<file path="config.mk">
export PLATFORM = ihp-sg13g2
export DESIGN_NAME = conv_mac_accumulator
export DESIGN_NICKNAME = d
export VERILOG_FILES = /design/src/rtl/conv_mac_accumulator.sv
export SDC_FILE = /design/constraint.sdc
export NUM_CORES = 1
export LEC_CHECK = 0
export ABC_AREA = 1
export BUFFER_PORTS_ARGS = -buffer_cell sg13g2_buf_2
export CORE_MARGIN = 20
export CORE_UTILIZATION = 60
export CTS_BUF_LIST = sg13g2_buf_16
export CTS_CLUSTER_SIZE = 5
export DETAILED_ROUTE_END_ITERATION = 7
export PLACE_DENSITY = 0.83
export SETUP_SLACK_MARGIN = 0.2
export SKIP_LAST_GASP = 1
export SYNTH_ARGS = -nofsm -noshare
export SYNTH_HDL_FRONTEND = slang
export SYNTH_SLANG_ARGS = --single-unit
export TNS_END_PERCENT = 50
</file>
<file path="constraint.sdc">
create_clock -name clk -period 2.8 [get_ports clk]
set_clock_uncertainty 0.15 [all_clocks]
set_input_delay 0.28 -clock clk [delete_from_list [all_inputs] [get_ports clk]]
set_output_delay 0.28 -clock clk [all_outputs]
set_load 0.01 [all_outputs]
</file>
<file path="src/rtl/conv_mac_accumulator.sv">
// Window accumulator behind the signed 8x8 multiplier: sums TAPS signed products,
// rounds/shifts by SHIFT, saturates to OUT_W bits and holds the result on a
// valid/ready output register.
module conv_mac_accumulator #(
  parameter int unsigned TAPS  = 9,
  parameter int unsigned ACC_W = 24,
  parameter int unsigned SHIFT = 0,
  parameter int unsigned OUT_W = 16
) (
  input  logic             clk,
  input  logic             rst_n,
  input  logic             clear,
  input  logic             in_valid,
  output logic             in_ready,
  input  logic [15:0]      in_product,
  output logic             out_valid,
  input  logic             out_ready,
  output logic [OUT_W-1:0] out_data,
  output logic             out_sat,
  output logic             busy
);

  localparam int unsigned CntW = (TAPS > 1) ? $clog2(TAPS) : 1;

  // Saturation bounds in the guarded (ACC_W+1)-bit domain.
  localparam logic signed [ACC_W:0] SatMax = {{(ACC_W + 2 - OUT_W){1'b0}}, {(OUT_W - 1){1'b1}}};
  localparam logic signed [ACC_W:0] SatMin = ~SatMax;

  if (TAPS < 1 || TAPS > 256) begin : gen_taps_check
    $error("TAPS must be in 1..256");
  end
  if (ACC_W < 16 + $clog2(TAPS)) begin : gen_acc_w_check
    $error("ACC_W must be at least 16 + clog2(TAPS)");
  end
  if (OUT_W < 2 || OUT_W > ACC_W || SHIFT >= ACC_W) begin : gen_width_check
    $error("OUT_W must be in 2..ACC_W and SHIFT below ACC_W");
  end

  logic signed [ACC_W-1:0] acc_q, acc_d;
  logic [CntW-1:0]         count_q, count_d;
  logic                    out_valid_q, out_valid_d;
  logic [OUT_W-1:0]        out_data_q, out_data_d;
  logic                    out_sat_q, out_sat_d;

  logic signed [ACC_W-1:0] ext, sum;
  logic signed [ACC_W:0]   sum_g, rnd;
  logic                    accept, last_beat, sat_hi, sat_lo;

  assign in_ready  = !clear && (!out_valid_q || out_ready);
  assign accept    = in_valid && in_ready;
  assign ext       = ACC_W'($signed(in_product));
  assign sum       = (count_q == '0) ? ext : acc_q + ext;
  assign last_beat = (count_q == CntW'(TAPS - 1));

  // One guard bit so the rounding add cannot wrap.
  assign sum_g = {sum[ACC_W-1], sum};

  if (SHIFT > 0) begin : gen_round
    localparam logic signed [ACC_W:0] Half = (ACC_W + 1)'(1) << (SHIFT - 1);
    assign rnd = (sum_g + Half) >>> SHIFT;
  end else begin : gen_no_round
    assign rnd = sum_g;
  end

  assign sat_hi = (rnd > SatMax);
  assign sat_lo = (rnd < SatMin);

  // Next-state: accumulate, flush on clear, load the output register on the final beat.
  always_comb begin
    acc_d       = acc_q;
    count_d     = count_q;
    out_valid_d = out_valid_q;
    out_data_d  = out_data_q;
    out_sat_d   = out_sat_q;
    if (out_valid_q && out_ready) begin
      out_valid_d = 1'b0;
    end
    if (clear) begin
      acc_d   = '0;
      count_d = '0;
    end else if (accept) begin
      if (last_beat) begin
        acc_d       = '0;
        count_d     = '0;
        out_valid_d = 1'b1;
        out_sat_d   = sat_hi || sat_lo;
        if (sat_hi) begin
          out_data_d = SatMax[OUT_W-1:0];
        end else if (sat_lo) begin
          out_data_d = SatMin[OUT_W-1:0];
        end else begin
          out_data_d = rnd[OUT_W-1:0];
        end
      end else begin
        acc_d   = sum;
        count_d = count_q + 1'b1;
      end
    end
  end

  // State registers with asynchronous reset.
  always_ff @(posedge clk or negedge rst_n) begin
    if (!rst_n) begin
      acc_q       <= '0;
      count_q     <= '0;
      out_valid_q <= 1'b0;
      out_data_q  <= '0;
      out_sat_q   <= 1'b0;
    end else begin
      acc_q       <= acc_d;
      count_q     <= count_d;
      out_valid_q <= out_valid_d;
      out_data_q  <= out_data_d;
      out_sat_q   <= out_sat_d;
    end
  end

  assign out_valid = out_valid_q;
  assign out_data  = out_data_q;
  assign out_sat   = out_sat_q;
  assign busy      = (count_q != '0);

endmodule

</file>
# Word level (Yosys, flattened, before mapping)
# Index checks and enable logic that the tools add are counted.
# totals
ff_bits	46
out_inout_bits	20
# classes
n_addsub	2
order_cmp	2
n_eq_ne	1
mux	13
bitwise	1
reduce_logical	11
# ops
operator	n
$mux W24	4
$mux W16	2
$add A24 B16 Y24	1
$gt A24 B16 Y1 const B	1
$lt A24 B16 Y1 const B	1
$mux W4	3
$add A4 B1 Y4 const B	1
$eq A4 B4 Y1 const B	1
$logic_not A4 Y1	1
$mux W1	4
$reduce_bool A4 Y1	1
$logic_and A1 B1 Y1	3
$reduce_and A3 Y1	1
$logic_not A1 Y1	2
$logic_or A1 B1 Y1	2
$reduce_bool A2 Y1	1
$not A1 Y1	1

# Depth between registers and ports, before layout
# Gate-level depths: netlist of run 1.
# logic_depth
depth_word	6
mapped_depth	32
mapped_depth_nobuf	31

# Worst setup path before layout of run 1
# Ideal clock, no wire load.
# synth_timing
path_kind	input to register
from	in in_product[0]
to	reg out_data_q[12] (netlist: out_data[12])
arrival_time_ps	2148
required_ps	2534
slack_ps	386
path_stages	29
path_buffers	1
cell_sequence	nand2_2 -> o21ai_1 -> nand2_2 -> nand2_2 -> nand2_2 -> nand3_1 -> nand3_1 -> nand2_2 -> nand3_1 -> nand2_2 -> nand2_2 -> nand2_2 -> nand3_1 -> nand2_2 -> nand3_1 -> nand2_2 -> nand2_2 -> nand2_2 -> xnor2_1 -> nand2_1 -> nand2_2 -> nor2b_1 -> nand3_1 -> nor2b_1 -> nand2_2 -> nand2_2 -> buf_8 -> nand2_2 -> nand2_2
# synth_via
elab_chain_len	5
# synth_rtl
element	line_no	rtl
start, declared	15	input logic [15:0] in_product,
$add A24 B16 Y24	52	assign sum = (count_q == '0) ? ext : acc_q + ext;
$mux W24 *	52	
$lt A24 B16 Y1	66	assign sat_lo = (rnd < SatMin);
$mux W16	89	end else if (sat_lo) begin
$mux W16 *	87	if (sat_hi) begin
end signal, assigned	113	out_data_q <= out_data_d;
end, declared	42	logic [OUT_W-1:0] out_data_q, out_data_d;
# Mark *: on every way between the ends. The rest lies on a longest branch, timed or not.
# A chain may end at the register's enable or synchronous reset.

# Final worst setup path of run 1
# layout_timing
from	in in_product[0]
to	reg acc_q[2]
# layout_via
elab_chain_len	5
# layout_rtl
element	line_no	rtl
$add A24 B16 Y24	52	
$mux W24	52	
$mux W24	82	if (last_beat) begin
$mux W24	81	end else if (accept) begin
$mux W24	78	if (clear) begin
end signal, assigned	104	acc_q <= '0;
end signal, assigned	110	acc_q <= acc_d;
end, declared	39	logic signed [ACC_W-1:0] acc_q, acc_d;
# No other way between the ends. The select of a mux whose other input is x is not followed.

==> out/qor.tcl, run 1 <==
set qor(drv.max_cap_violation_count) 0
set qor(design.final.nets) 593
set qor(worst-r2r-setup-slack_ns) -0.18
set qor(worst_path_most_repeated_cell) {buf_1}
set qor(metal2Wirelength_um) 6250
set qor(total_leakage_power_nw) 199
set qor(unrepaired_setup_endpoints_after_global_routing) {true}
set qor(firstDrtPassIters) 4
set qor(max-clock-path-buffers) 2
set qor(wl_per_cell_um) 22.0
set qor(cpMaxStageDelayCell) {o21ai_1}
set qor(critPathRequiredTime_ns) 2.68
set qor(synth-warning-count) 1
set qor(finalCritPeriodShare) 1.07
set qor(fp.dieH_um) 140
set qor(antennaDiodeCount) 0
set qor(pre_cts_ws_ns) -0.0399
set qor(route.metal4.wl_um) 1040
set qor(setup-tns-final_ns) -0.354
set qor(slew-limit-headroom) 0.887
set qor(cp_data_arrival_time_ns) 2.86
set qor(power.total_mw) 2.02
set qor(floorplan.die_area_um2) 19600
set qor(finalWirelength_um) 12600
set qor(grt_pass1_vias) 3366
set qor(whs_ns) 0.139
set qor(setup_viol_count_final) 2
set qor(critical_path.endpoint_type) {flop}
set qor(detailedRoute.firstIterationViolations) 250
set qor(timing.critical_path.from_type) {primary input}
set qor(cts_buffers) 9
set qor(fin_util) 0.759
set qor(hpwlAfterDp_um) 9160
set qor(core.rowCount) 25
set qor(pwr_density_cell_nw_per_um2) 281
set qor(sequential_to_total_area_share_from_yosys_stat) 0.375
set qor(hold_path_class) {flop to flop}
set qor(detail_route.drc_violations) 0
set qor(ys_seq_elements) 46
set qor(initial_util) 0.638
set qor(core_area_um2) 9430
set qor(globalplace.congestion) 0.515
set qor(postSynthNetCount) 496
set qor(cts-root-buf) {buf_16}
set qor(mappedNetlistArea_um2) 6020
set qor(actual_slew_at_the_worst_max_slew_pin_ns) 0.284
set qor(clk_transition_reported_paths_ns) 0.02
set qor(detailroute.via_count) 3368
set qor(tritoncts) {built}
set qor(postLayoutSetupSlackWorst_ns) -0.184
set qor(placed_cells) 525
set qor(path_class) {primary input to flop}
set qor(n_tap_cell) 0
set qor(report.final.slew_viol_count) 0
set qor(layout_overhead_on_the_synthesized_area_pct) 19.1
set qor(cts_htree_levels) 3
set qor(place.port_buffers) 40
set qor(ant_nets) 0
set qor(run_status) {complete, but fails checks}
set qor(chipWidth_um) 140
set qor(violations) {setup timing}
set qor(overflow) 0
set qor(design.portCount) 41
set qor(grt_antenna_before_repair) 0
set qor(hold_viol) 0
set qor(grt_max_degree) 9
set qor(timing.final.crit_period_ns) 2.98
set qor(syn-instance-count) 475
set qor(numClockSinks) 46
set qor(fin_cells) 572
set qor(cpPeakStageDelay_ns) 0.12
set qor(dpl_cell_area_um2) 6430
set qor(post_route_cells_drive_above_1_share) 0.250
set qor(critPathMaxFanout) 2
set qor(postLayoutCellArea_um2) 7170
set qor(grt_pass1_wl_um) 20100
set qor(wl_metal3_um) 5240
set qor(synth.lib_cells_used.distinct) 26
set qor(max_fanout_violation_count) 0
set qor(post_synth.cell_area_avg_um2) 12.7
set qor(later_pin_clock_latency_in_the_skew_report_ns) 0.16
set qor(routed_via_density) 5.89
set qor(clock.fmax_mhz) 335
set qor(max-vdd-ir-drop_v) 0.00426
set qor(total_global_routing_track_utilization) 0.0892
cell type report:
class / instances / area [um2]
Multi-Input combinational cell: 364 / 3340
Timing Repair Buffer: 99 / 867
Sequential cell: 46 / 2260
Inverter: 52 / 285
Clock inverter: 2 / 10.9
Clock buffer: 9 / 408
Fill cell: 406 / 2270
power by group:
part / total [mW] / switching [mW] / internal (mW)
clock network: 0.670 / 0.201 / 0.469
logic: 0.370 / 0.222 / 0.148
registers: 0.977 / 0.0243 / 0.953
total: 2.02 / 0.447 / 1.57
kinds of logic (layout without fill, tap and decap cells):
kind of cell / Yosys count / count (layout) / share of synthesized area
buffers and inverters: 65 / 162 / 0.0736
flip-flops: 46 / 46 / 0.375
AND/OR/NAND/NOR: 276 / 276 / 0.396
XOR/XNOR: 23 / 23 / 0.0555
AO/OA/AOI/OAI: 65 / 65 / 0.100
state kept, by name, summed over array words and instances (netlist names):
register   cells
count_q        4
out_valid      1
acc_q         24
out_data      16
out_sat        1
what timing repair did:
action	CTS	global route
gates resized for setup	4	16
hold buffers	0	0
pin swaps	4	4
endpoints found under the setup margin	16	19
setup buffers	31	5
layer usage:
layer	share of wire	vias to the layer above	track usage
Metal2	0.50	1492	0.230
Metal5	0.0027	-	0
Metal3	0.42	146	0.130
Metal4	0.083	4	0.0107
Metal1	-	1726	-
final timing paths:
kind / from / end / depth (start not counted)
max: in_product[0] / acc_q[2]$_DFFE_PN0P_ / 34
min: out_data[15]$_DFFE_PN0P_ / out_data[15]$_DFFE_PN0P_ / 2
max reg2reg: acc_q[1]$_DFFE_PN0P_ / acc_q[2]$_DFFE_PN0P_ / 33
min reg2reg: out_data[15]$_DFFE_PN0P_ / out_data[15]$_DFFE_PN0P_ / 2
max in group asynchronous: rst_n / acc_q[6]$_DFFE_PN0P_ / 4
min in group asynchronous: rst_n / acc_q[19]$_DFFE_PN0P_ / 1
Yosys cell counts:
cell | count | share of area
inv_1 | 51 | 0.046
dfrbpq_1 | 46 | 0.37
nor2_2 | 6 | 0.011
a21o_1 | 1 | 0.0021
or2_1 | 2 | 0.0030
nor3_2 | 3 | 0.0081
a21oi_2 | 1 | 0.0024
nand2_1 | 113 | 0.14
nor2b_1 | 17 | 0.026
or2_2 | 2 | 0.0036
buf_1 | 8 | 0.0097
nand3_1 | 25 | 0.038
nor3_1 | 8 | 0.012
nand4_1 | 2 | 0.0036
buf_4 | 2 | 0.0048
buf_8 | 3 | 0.012
xor2_1 | 13 | 0.031
nand2b_1 | 7 | 0.011
xnor2_1 | 10 | 0.024
inv_2 | 1 | 0.0012
a22oi_1 | 2 | 0.0036
a21oi_1 | 23 | 0.035
nor2_1 | 34 | 0.041
nand2_2 | 55 | 0.10
o21ai_1 | 38 | 0.057
nor2b_2 | 2 | 0.0042
worst max-delay path: cells and delay by family:
family / cells / cell delay [ns]
compound gates: 3 / 0.29
buf+inv: 29 / 2.13
simple gates: 2 / 0.15
layout by cell type, fill, tap and decap left out, types with 3 or more instances in the layout:
cell / synthesis / routed
buf_1: 8 / 41
nor2b_1: 17 / 17
nor3_2: 3 / 3
xor2_1: 13 / 13
buf_16: 0 / 9
nor2_2: 6 / 6
nand2b_1: 7 / 7
buf_2: 0 / 55
nor3_1: 8 / 8
xnor2_1: 10 / 10
o21ai_1: 38 / 38
nand3_1: 25 / 25
dfrbpq_1: 46 / 44
nor2_1: 34 / 34
inv_1: 51 / 53
buf_8: 3 / 3
nand2_2: 55 / 58
nand2_1: 113 / 110
a21oi_1: 23 / 22
(Power assumes the default switching activity.)
==> run 2: changes to the inputs <==
PLACE_DENSITY = 0.92   (was 0.83)
==> run 2 against run 1 <==
The run still ends with setup timing unresolved. Final cell count rose by 2.8%. Hold slack barely moved. Sequential power barely moved. Register-to-register slack improved by 0.06 ns. Power rose by 1.8%. Combinational power rose by 9.2%. Count of clock-buffer cells in the layout did not move. Non-clock buffer count rose by 16. Sequential cell count did not move. Critical path type unchanged.
==> out/qor.tcl, run 2 (same netlist as run 1, synthesis figures left out) <==
set qor(run_status) {complete, but fails checks}
set qor(violations) {setup timing}
set qor(fin_cells) 588 ;# +2.8%
set qor(wl_per_cell_um) 24.9 ;# +13%
set qor(max-vdd-ir-drop_v) 0.00327 ;# -23%
set qor(drv.max_cap_violation_count) 0 ;# unchanged
set qor(placed_cells) 527 ;# +0.38%
set qor(final_common_cell) {nand2_1}
set qor(postLayoutCellArea_um2) 7340 ;# +2.5%
set qor(route.metal4.wl_um) 1840 ;# +77%
set qor(post_route_cells_drive_above_1_share) 0.248 ;# -0.00170
set qor(cpMaxStageDelayCell) {a22oi_1}
set qor(max_fanout_violation_count) 0 ;# unchanged
set qor(core_area_um2) 9430 ;# unchanged
set qor(critPathMaxFanout) 2 ;# unchanged
set qor(unrepaired_setup_endpoints_after_global_routing) {true}
set qor(worst_path_most_repeated_cell) {buf_1}
set qor(pwr_density_cell_nw_per_um2) 280 ;# -0.67%
set qor(clock.fmax_mhz) 341 ;# +1.9%
set qor(ant_nets) 0 ;# unchanged
set qor(total_global_routing_track_utilization) 0.0963 ;# +0.00716
set qor(length_in_cells_of_the_worst_reg_to_reg_path) 33 ;# unchanged
set qor(metal2Wirelength_um) 7160 ;# +15%
set qor(postLayoutSetupSlackWorst_ns) -0.128 ;# +0.0562 ns
set qor(place.port_buffers) 40 ;# unchanged
set qor(layout_overhead_on_the_synthesized_area_pct) 22.0
set qor(path_class) {primary input to flop}
set qor(setup_viol_count_final) 16 ;# +14
set qor(cts_buffers) 9 ;# unchanged
set qor(critical_path.endpoint_type) {flop}
set qor(later_pin_clock_latency_in_the_skew_report_ns) 0.16 ;# about the same
set qor(report.final.slew_viol_count) 0 ;# unchanged
set qor(comb_power_share) 0.197 ;# +0.014
set qor(slew-limit-headroom) 0.871 ;# -0.0160
set qor(hpwlAfterDp_um) 9390 ;# +2.4%
set qor(total_leakage_power_nw) 191 ;# -4.0%
set qor(initial_util) 0.638 ;# unchanged
set qor(firstDrtPassIters) 4 ;# unchanged
set qor(switching_share) 0.231 ;# +0.00869
set qor(finalWirelength_um) 14600 ;# +17%
set qor(overflow) 0 ;# unchanged
set qor(grt_pass1_wl_um) 21500 ;# +7.4%
set qor(finalCritPeriodShare) 1.05 ;# -0.0201
set qor(mostFrequentLayoutCells) {nand2_1 (107), buf_1 (64), nand2_2 (61), inv_1 (52), buf_2 (46)}
set qor(detail_route.drc_violations) 0 ;# unchanged
set qor(design.portCount) 41 ;# unchanged
set qor(top_register) {acc_q}
set qor(grt_max_degree) 9 ;# unchanged
set qor(timing.final.crit_period_ns) 2.93 ;# -0.0562 ns
set qor(floorplan.die_area_um2) 19600 ;# unchanged
set qor(grt_antenna_before_repair) 0 ;# unchanged
set qor(antennaDiodeCount) 0 ;# unchanged
set qor(multi_input_area_um2) 3380 ;# +1.3%
set qor(worst-r2r-setup-slack_ns) -0.13 ;# +0.06 ns
set qor(detailedRoute.firstIterationViolations) 359 ;# +44%
set qor(cts-root-buf) {buf_16}
set qor(cts_hold_buf) 0 ;# unchanged
set qor(detailroute.via_count) 3686 ;# +9.4%
set qor(seqCellArea_um2) 2260 ;# unchanged
set qor(final.fill_count) 382 ;# -5.9%
set qor(crit_path_start) {in_product[0]}
set qor(dpl_cell_area_um2) 6430 ;# about the same
set qor(p_int_mw) 1.58 ;# +0.64%
set qor(crit-reg2reg-capture) {acc_q[2]$_DFFE_PN0P_}
set qor(core.rowCount) 25 ;# unchanged
set qor(routed_via_density) 6.27 ;# +6.5%
set qor(cp_data_arrival_time_ns) 2.81 ;# -0.05 ns
set qor(grt_pass1_vias) 3457 ;# +2.7%
set qor(wl_metal3_um) 5620 ;# +7.2%
set qor(cpPeakStageDelay_ns) 0.14 ;# +0.02 ns
set qor(max-clock-path-buffers) 2 ;# unchanged
set qor(globalplace.congestion) 0.523 ;# +1.6%
set qor(n_tap_cell) 0 ;# unchanged
set qor(chipWidth_um) 140 ;# unchanged
set qor(share_of_total_power_in_sequential_cells) 0.477 ;# -0.007
set qor(hold_path_class) {primary input to asynchronous set/reset pin}
set qor(design.final.nets) 609 ;# +2.7%
set qor(fp.dieH_um) 140 ;# unchanged
set qor(power.clock.fraction) 0.327 ;# -0.005
set qor(hold_viol) 0 ;# unchanged
set qor(switching_power_uw) 473 ;# +5.8%
set qor(clk_transition_reported_paths_ns) 0.02 ;# about the same
set qor(cts_htree_levels) 3 ;# unchanged
set qor(numClockSinks) 46 ;# unchanged
set qor(actual_slew_at_the_worst_max_slew_pin_ns) 0.324 ;# +0.0402 ns
set qor(timing.critical_path.from_type) {primary input}
set qor(flip_flop_count_of_the_largest_register_all_copies_and_words_added) 24 ;# unchanged
set qor(critPathRequiredTime_ns) 2.68 ;# about the same
set qor(timing.rr.start) {acc_q[0]$_DFFE_PN0P_}
set qor(tritoncts) {built}
set qor(fin_util) 0.778 ;# +0.0187
[run 2: cell count changes in the layout (fill, tap and decap cells not counted), moves of 2 or more]
cell / change
nand2_2: +3
a21oi_1: -5
buf_2: -9
buf_8: +2
a21oi_2: +5
buf_1: +23
nand2_1: -3
[run 2: what timing repair did]
action                     in CTS  in global routing
gates cloned                    0                  0
pin swaps                       6                 16
setup buffers                  37                 13
resized for setup               5                 20
setup endpoints to repair      16                 21
[run 2: power groups by stage]
| stage | combinational [mW] | sequential (mW) | clock, mW |
|---|---|---|---|
| global placement | 0.319 | 0.981 | 0 |
| global route | 0.436 | 0.982 | 0.700 |
| floorplan | 0.242 | 0.979 | 0 |
| finish | 0.404 | 0.978 | 0.670 |
| CTS | 0.363 | 0.977 | 0.677 |
| detailed placement | 0.333 | 0.982 | 0 |
[run 2: metal layers]
| layer | up-vias | part of all wire | GRT usage |
|---|---|---|---|
| Metal1 | 1742 | - | - |
| Metal2 | 1671 | 0.49 | 0.253 |
| Metal3 | 271 | 0.38 | 0.132 |
| Metal4 | 2 | 0.13 | 0.0177 |
| Metal5 | - | 0.0018 | 0 |
[run 2: cell type report]
class / instances / share of cell area
clock buffers: 9 / 0.0556
multi-input cells: 364 / 0.460
flip-flops and latches: 46 / 0.307
inverters: 52 / 0.0391
clock inverters: 2 / 0.00148
repair buffers: 115 / 0.136
[run 2: how the worst max path moves through the flow]
stage                                           to  slack, ns
after floorplan           out_data[12]$_DFFE_PN0P_       0.39
after global placement     out_data[2]$_DFFE_PN0P_       0.06
after detailed placement   out_data[2]$_DFFE_PN0P_     -0.002
after CTS                  out_data[8]$_DFFE_PN0P_       0.20
after global routing          acc_q[2]$_DFFE_PN0P_      -0.29
final                         acc_q[2]$_DFFE_PN0P_      -0.13
[run 2: per-stage QoR]
stage / hold WS, ns / total power [mW] / worst slack (ns) / TNS [ns]
floorplan: 0.126 / 1.22 / 0.386 / 0
finish: 0.140 / 2.05 / -0.128 / -0.484
global route: 0.130 / 2.12 / -0.289 / -4.48
detailed placement: 0.139 / 1.32 / -0.00210 / -0.00700
CTS: 0.119 / 2.02 / 0.202 / 0
global placement: 0.129 / 1.30 / 0.0586 / 0
[run 2: critical path, delay by kind of cell]
kind,cells,cell delay (ns)
AO/OA/AOI/OAI,4,0.39
AND/OR/NAND/NOR,1,0.05
buffers and inverters,29,2.09
==> run 3: changes to the inputs <==
GPL_ROUTABILITY_DRIVEN = 0   (was not set)
PLACE_DENSITY = 0.82   (was 0.92)
==> run 3 against run 2 <==
The flow still finishes with violations (setup timing). Fmax is 7.1% lower. Non-clock buffer count rose by 64. Count of clock-buffer cells in the layout did not move. Clock power increased by 3%. First-iteration DRC count grew 36%. Core utilization grew 6.2 points. Sequential share of layout area down 2.3 points. Highest routed layer unchanged.
==> out/qor.tcl, run 3 (same netlist as run 1, synthesis figures left out) <==
set qor(dpl_cell_area_um2) 6430 ;# unchanged
set qor(routed_via_density) 6.37 ;# +1.5%
set qor(worst_path_most_repeated_cell) {buf_1}
set qor(wl_metal3_um) 6340 ;# +13%
set qor(worstHoldPathCells) 2
set qor(design.final.nets) 673 ;# +11%
set qor(timing.rr.start) {acc_q[1]$_DFFE_PN0P_}
set qor(whs_endpoint) {out_data[15]$_DFFE_PN0P_}
set qor(detailedRoute.firstIterationViolations) 487 ;# +36%
set qor(postLayoutSetupSlackWorst_ns) -0.353 ;# -0.225 ns
set qor(antennaDiodeCount) 0 ;# unchanged
set qor(fp.dieH_um) 140 ;# unchanged
set qor(run_status) {complete, but fails checks}
set qor(length_in_cells_of_the_worst_reg_to_reg_path) 36 ;# +9.1%
set qor(violations) {setup timing}
set qor(unrepaired_setup_endpoints_after_global_routing) {true}
set qor(finalWirelength_um) 17600 ;# +20%
set qor(clock.fmax_mhz) 317 ;# -7.1%
set qor(core_area_um2) 9430 ;# unchanged
set qor(initial_util) 0.638 ;# unchanged
set qor(hold_viol) 0 ;# unchanged
set qor(clk_transition_reported_paths_ns) 0.02 ;# about the same
set qor(total_leakage_power_nw) 169 ;# -11%
set qor(route.metal4.wl_um) 2940 ;# +60%
set qor(postLayoutCellArea_um2) 7920 ;# +7.9%
set qor(drv.max_cap_violation_count) 0 ;# unchanged
set qor(max-clock-path-buffers) 2 ;# unchanged
set qor(cp_data_arrival_time_ns) 3.04 ;# +0.23 ns
set qor(critical_path.endpoint_type) {flop}
set qor(crit-reg2reg-capture) {out_data[1]$_DFFE_PN0P_}
set qor(detail_route.drc_violations) 0 ;# unchanged
set qor(actual_slew_at_the_worst_max_slew_pin_ns) 0.328 ;# +0.00365 ns
set qor(cts_htree_levels) 3 ;# unchanged
set qor(n_tap_cell) 0 ;# unchanged
set qor(total_global_routing_track_utilization) 0.101 ;# +0.00484
set qor(critPathRequiredTime_ns) 2.69 ;# about the same
set qor(timing.final.crit_period_ns) 3.15 ;# +0.225 ns
set qor(cpMaxStageDelayCell) {dfrbpq_2}
set qor(worst-r2r-setup-slack_ns) -0.35 ;# -0.22 ns
set qor(firstDrtPassIters) 5 ;# +1
set qor(pwr_density_cell_nw_per_um2) 271 ;# -3.1%
set qor(place.port_buffers) 40 ;# unchanged
set qor(layout_overhead_on_the_synthesized_area_pct) 31.7
set qor(max-vdd-ir-drop_v) 0.00734 ;# +120%
set qor(critPathMaxFanout) 3 ;# +1
set qor(top_register) {acc_q}
set qor(max_fanout_violation_count) 0 ;# unchanged
set qor(chipWidth_um) 140 ;# unchanged
set qor(final_common_cell) {buf_1}
set qor(finalCritPeriodShare) 1.13 ;# +0.0803
set qor(slew-limit-headroom) 0.869 ;# -0.00146
set qor(wl_per_cell_um) 26.9 ;# +8.2%
set qor(path_class) {flop to flop}
set qor(later_pin_clock_latency_in_the_skew_report_ns) 0.16 ;# about the same
set qor(design.portCount) 41 ;# unchanged
set qor(fin_cells) 652 ;# +11%
set qor(numClockSinks) 46 ;# unchanged
set qor(placed_cells) 526 ;# -0.19%
set qor(overflow) 0 ;# unchanged
set qor(cts_buffers) 9 ;# unchanged
set qor(post_route_cells_drive_above_1_share) 0.245 ;# -0.00290
set qor(floorplan.die_area_um2) 19600 ;# unchanged
set qor(grt_pass1_wl_um) 22200 ;# +2.9%
set qor(timing.critical_path.from_type) {flop}
set qor(hold_path.startpoint) {out_data[15]$_DFFE_PN0P_}
set qor(report.final.slew_viol_count) 0 ;# unchanged
set qor(grt_antenna_before_repair) 0 ;# unchanged
set qor(grt_pass1_vias) 3508 ;# +1.5%
set qor(cpPeakStageDelay_ns) 0.19 ;# +0.05 ns
set qor(ant_nets) 0 ;# unchanged
set qor(setup_viol_count_final) 19 ;# +3
set qor(tritoncts) {built}
set qor(hpwlAfterDp_um) 9320 ;# -0.71%
set qor(core.rowCount) 25 ;# unchanged
set qor(metal2Wirelength_um) 8240 ;# +15%
set qor(cts-root-buf) {buf_16}
set qor(mostFrequentLayoutCells) {buf_1 (111), nand2_1 (105), nand2_2 (63), buf_2 (56), inv_1 (53)}
set qor(cts_hold_buf) 0 ;# unchanged
set qor(final.fill_count) 335 ;# -12%
set qor(grt_max_degree) 9 ;# unchanged
set qor(flip_flop_count_of_the_largest_register_all_copies_and_words_added) 24 ;# unchanged
set qor(detailroute.via_count) 4150 ;# +13%
set qor(hold_path_class) {flop to flop}
==> run 3: worst max-delay path, delay by kind of cell, from the launching register on <==
| family | cells | cell delay (ns) |
|---|---|---|
| buffers and inverters | 29 | 2.18 |
| xor gates and xnor gates | 1 | 0.11 |
| AOI/OAI and AO/OA | 1 | 0.11 |
| and+or+nand+nor | 5 | 0.27 |
| DFF | 1 | 0.19 |
==> run 3: routing by layer <==
metal	global-route usage	share of wire
Metal2	0.262	0.47
Metal3	0.136	0.36
Metal4	0.0258	0.17
Metal5	0	0.0023
==> run 3: where the power goes <==
part           total, mW  internal (mW)  switching, mW
Sequential         0.979          0.952         0.0268
Combinational      0.478          0.202          0.276
Clock              0.688          0.469          0.219
==> run 3: through the flow <==
| step | total power [mW] | hold slack (ns) | util | setup TNS, ns | setup slack [ns] |
|---|---|---|---|---|---|
| 3_3_place_gp | 1.30 | 0.131 | 0.681 | -0.000966 | -0.000966 |
| 2_1_floorplan | 1.22 | 0.126 | - | 0 | 0.386 |
| 5_1_grt | 2.21 | 0.152 | 0.840 | -5.85 | -0.478 |
| 3_5_place_dp | 1.31 | 0.133 | 0.681 | -0.856 | -0.108 |
| 4_1_cts | 2.02 | 0.128 | 0.783 | 0 | 0.200 |
| 6_report | 2.15 | 0.133 | 0.840 | -2.75 | -0.353 |
==> run 3: timing repair <==
item	4_1_cts	5_1_grt
setup endpoints to repair	16	21
pin swaps	12	14
gates cloned	0	0
setup buffers	68	47
gates resized for setup	6	41
==> run 3: area by class of cell <==
cell class              count  area [um2]  share of cell area
clock buffers               9         408              0.0515
clock inverters             2        10.9             0.00137
inverters                  52         285              0.0360
multi-input cells         364        3360               0.425
flip-flops and latches     46        2260               0.285
repair buffers            179        1600               0.202
==> run 3: how the worst max path moves through the flow <==
stage                              start                        to  depth (start not counted)
detailed placement         in_product[0]   out_data[6]$_DFFE_PN0P_                         29
global route        acc_q[0]$_DFFE_PN0P_      acc_q[7]$_DFFE_PN0P_                         33
floorplan                  in_product[0]  out_data[12]$_DFFE_PN0P_                         29
global placement           in_product[0]   out_data[3]$_DFFE_PN0P_                         28
CTS                 acc_q[1]$_DFFE_PN0P_   out_data[2]$_DFFE_PN0P_                         35
finish              acc_q[1]$_DFFE_PN0P_   out_data[1]$_DFFE_PN0P_                         36
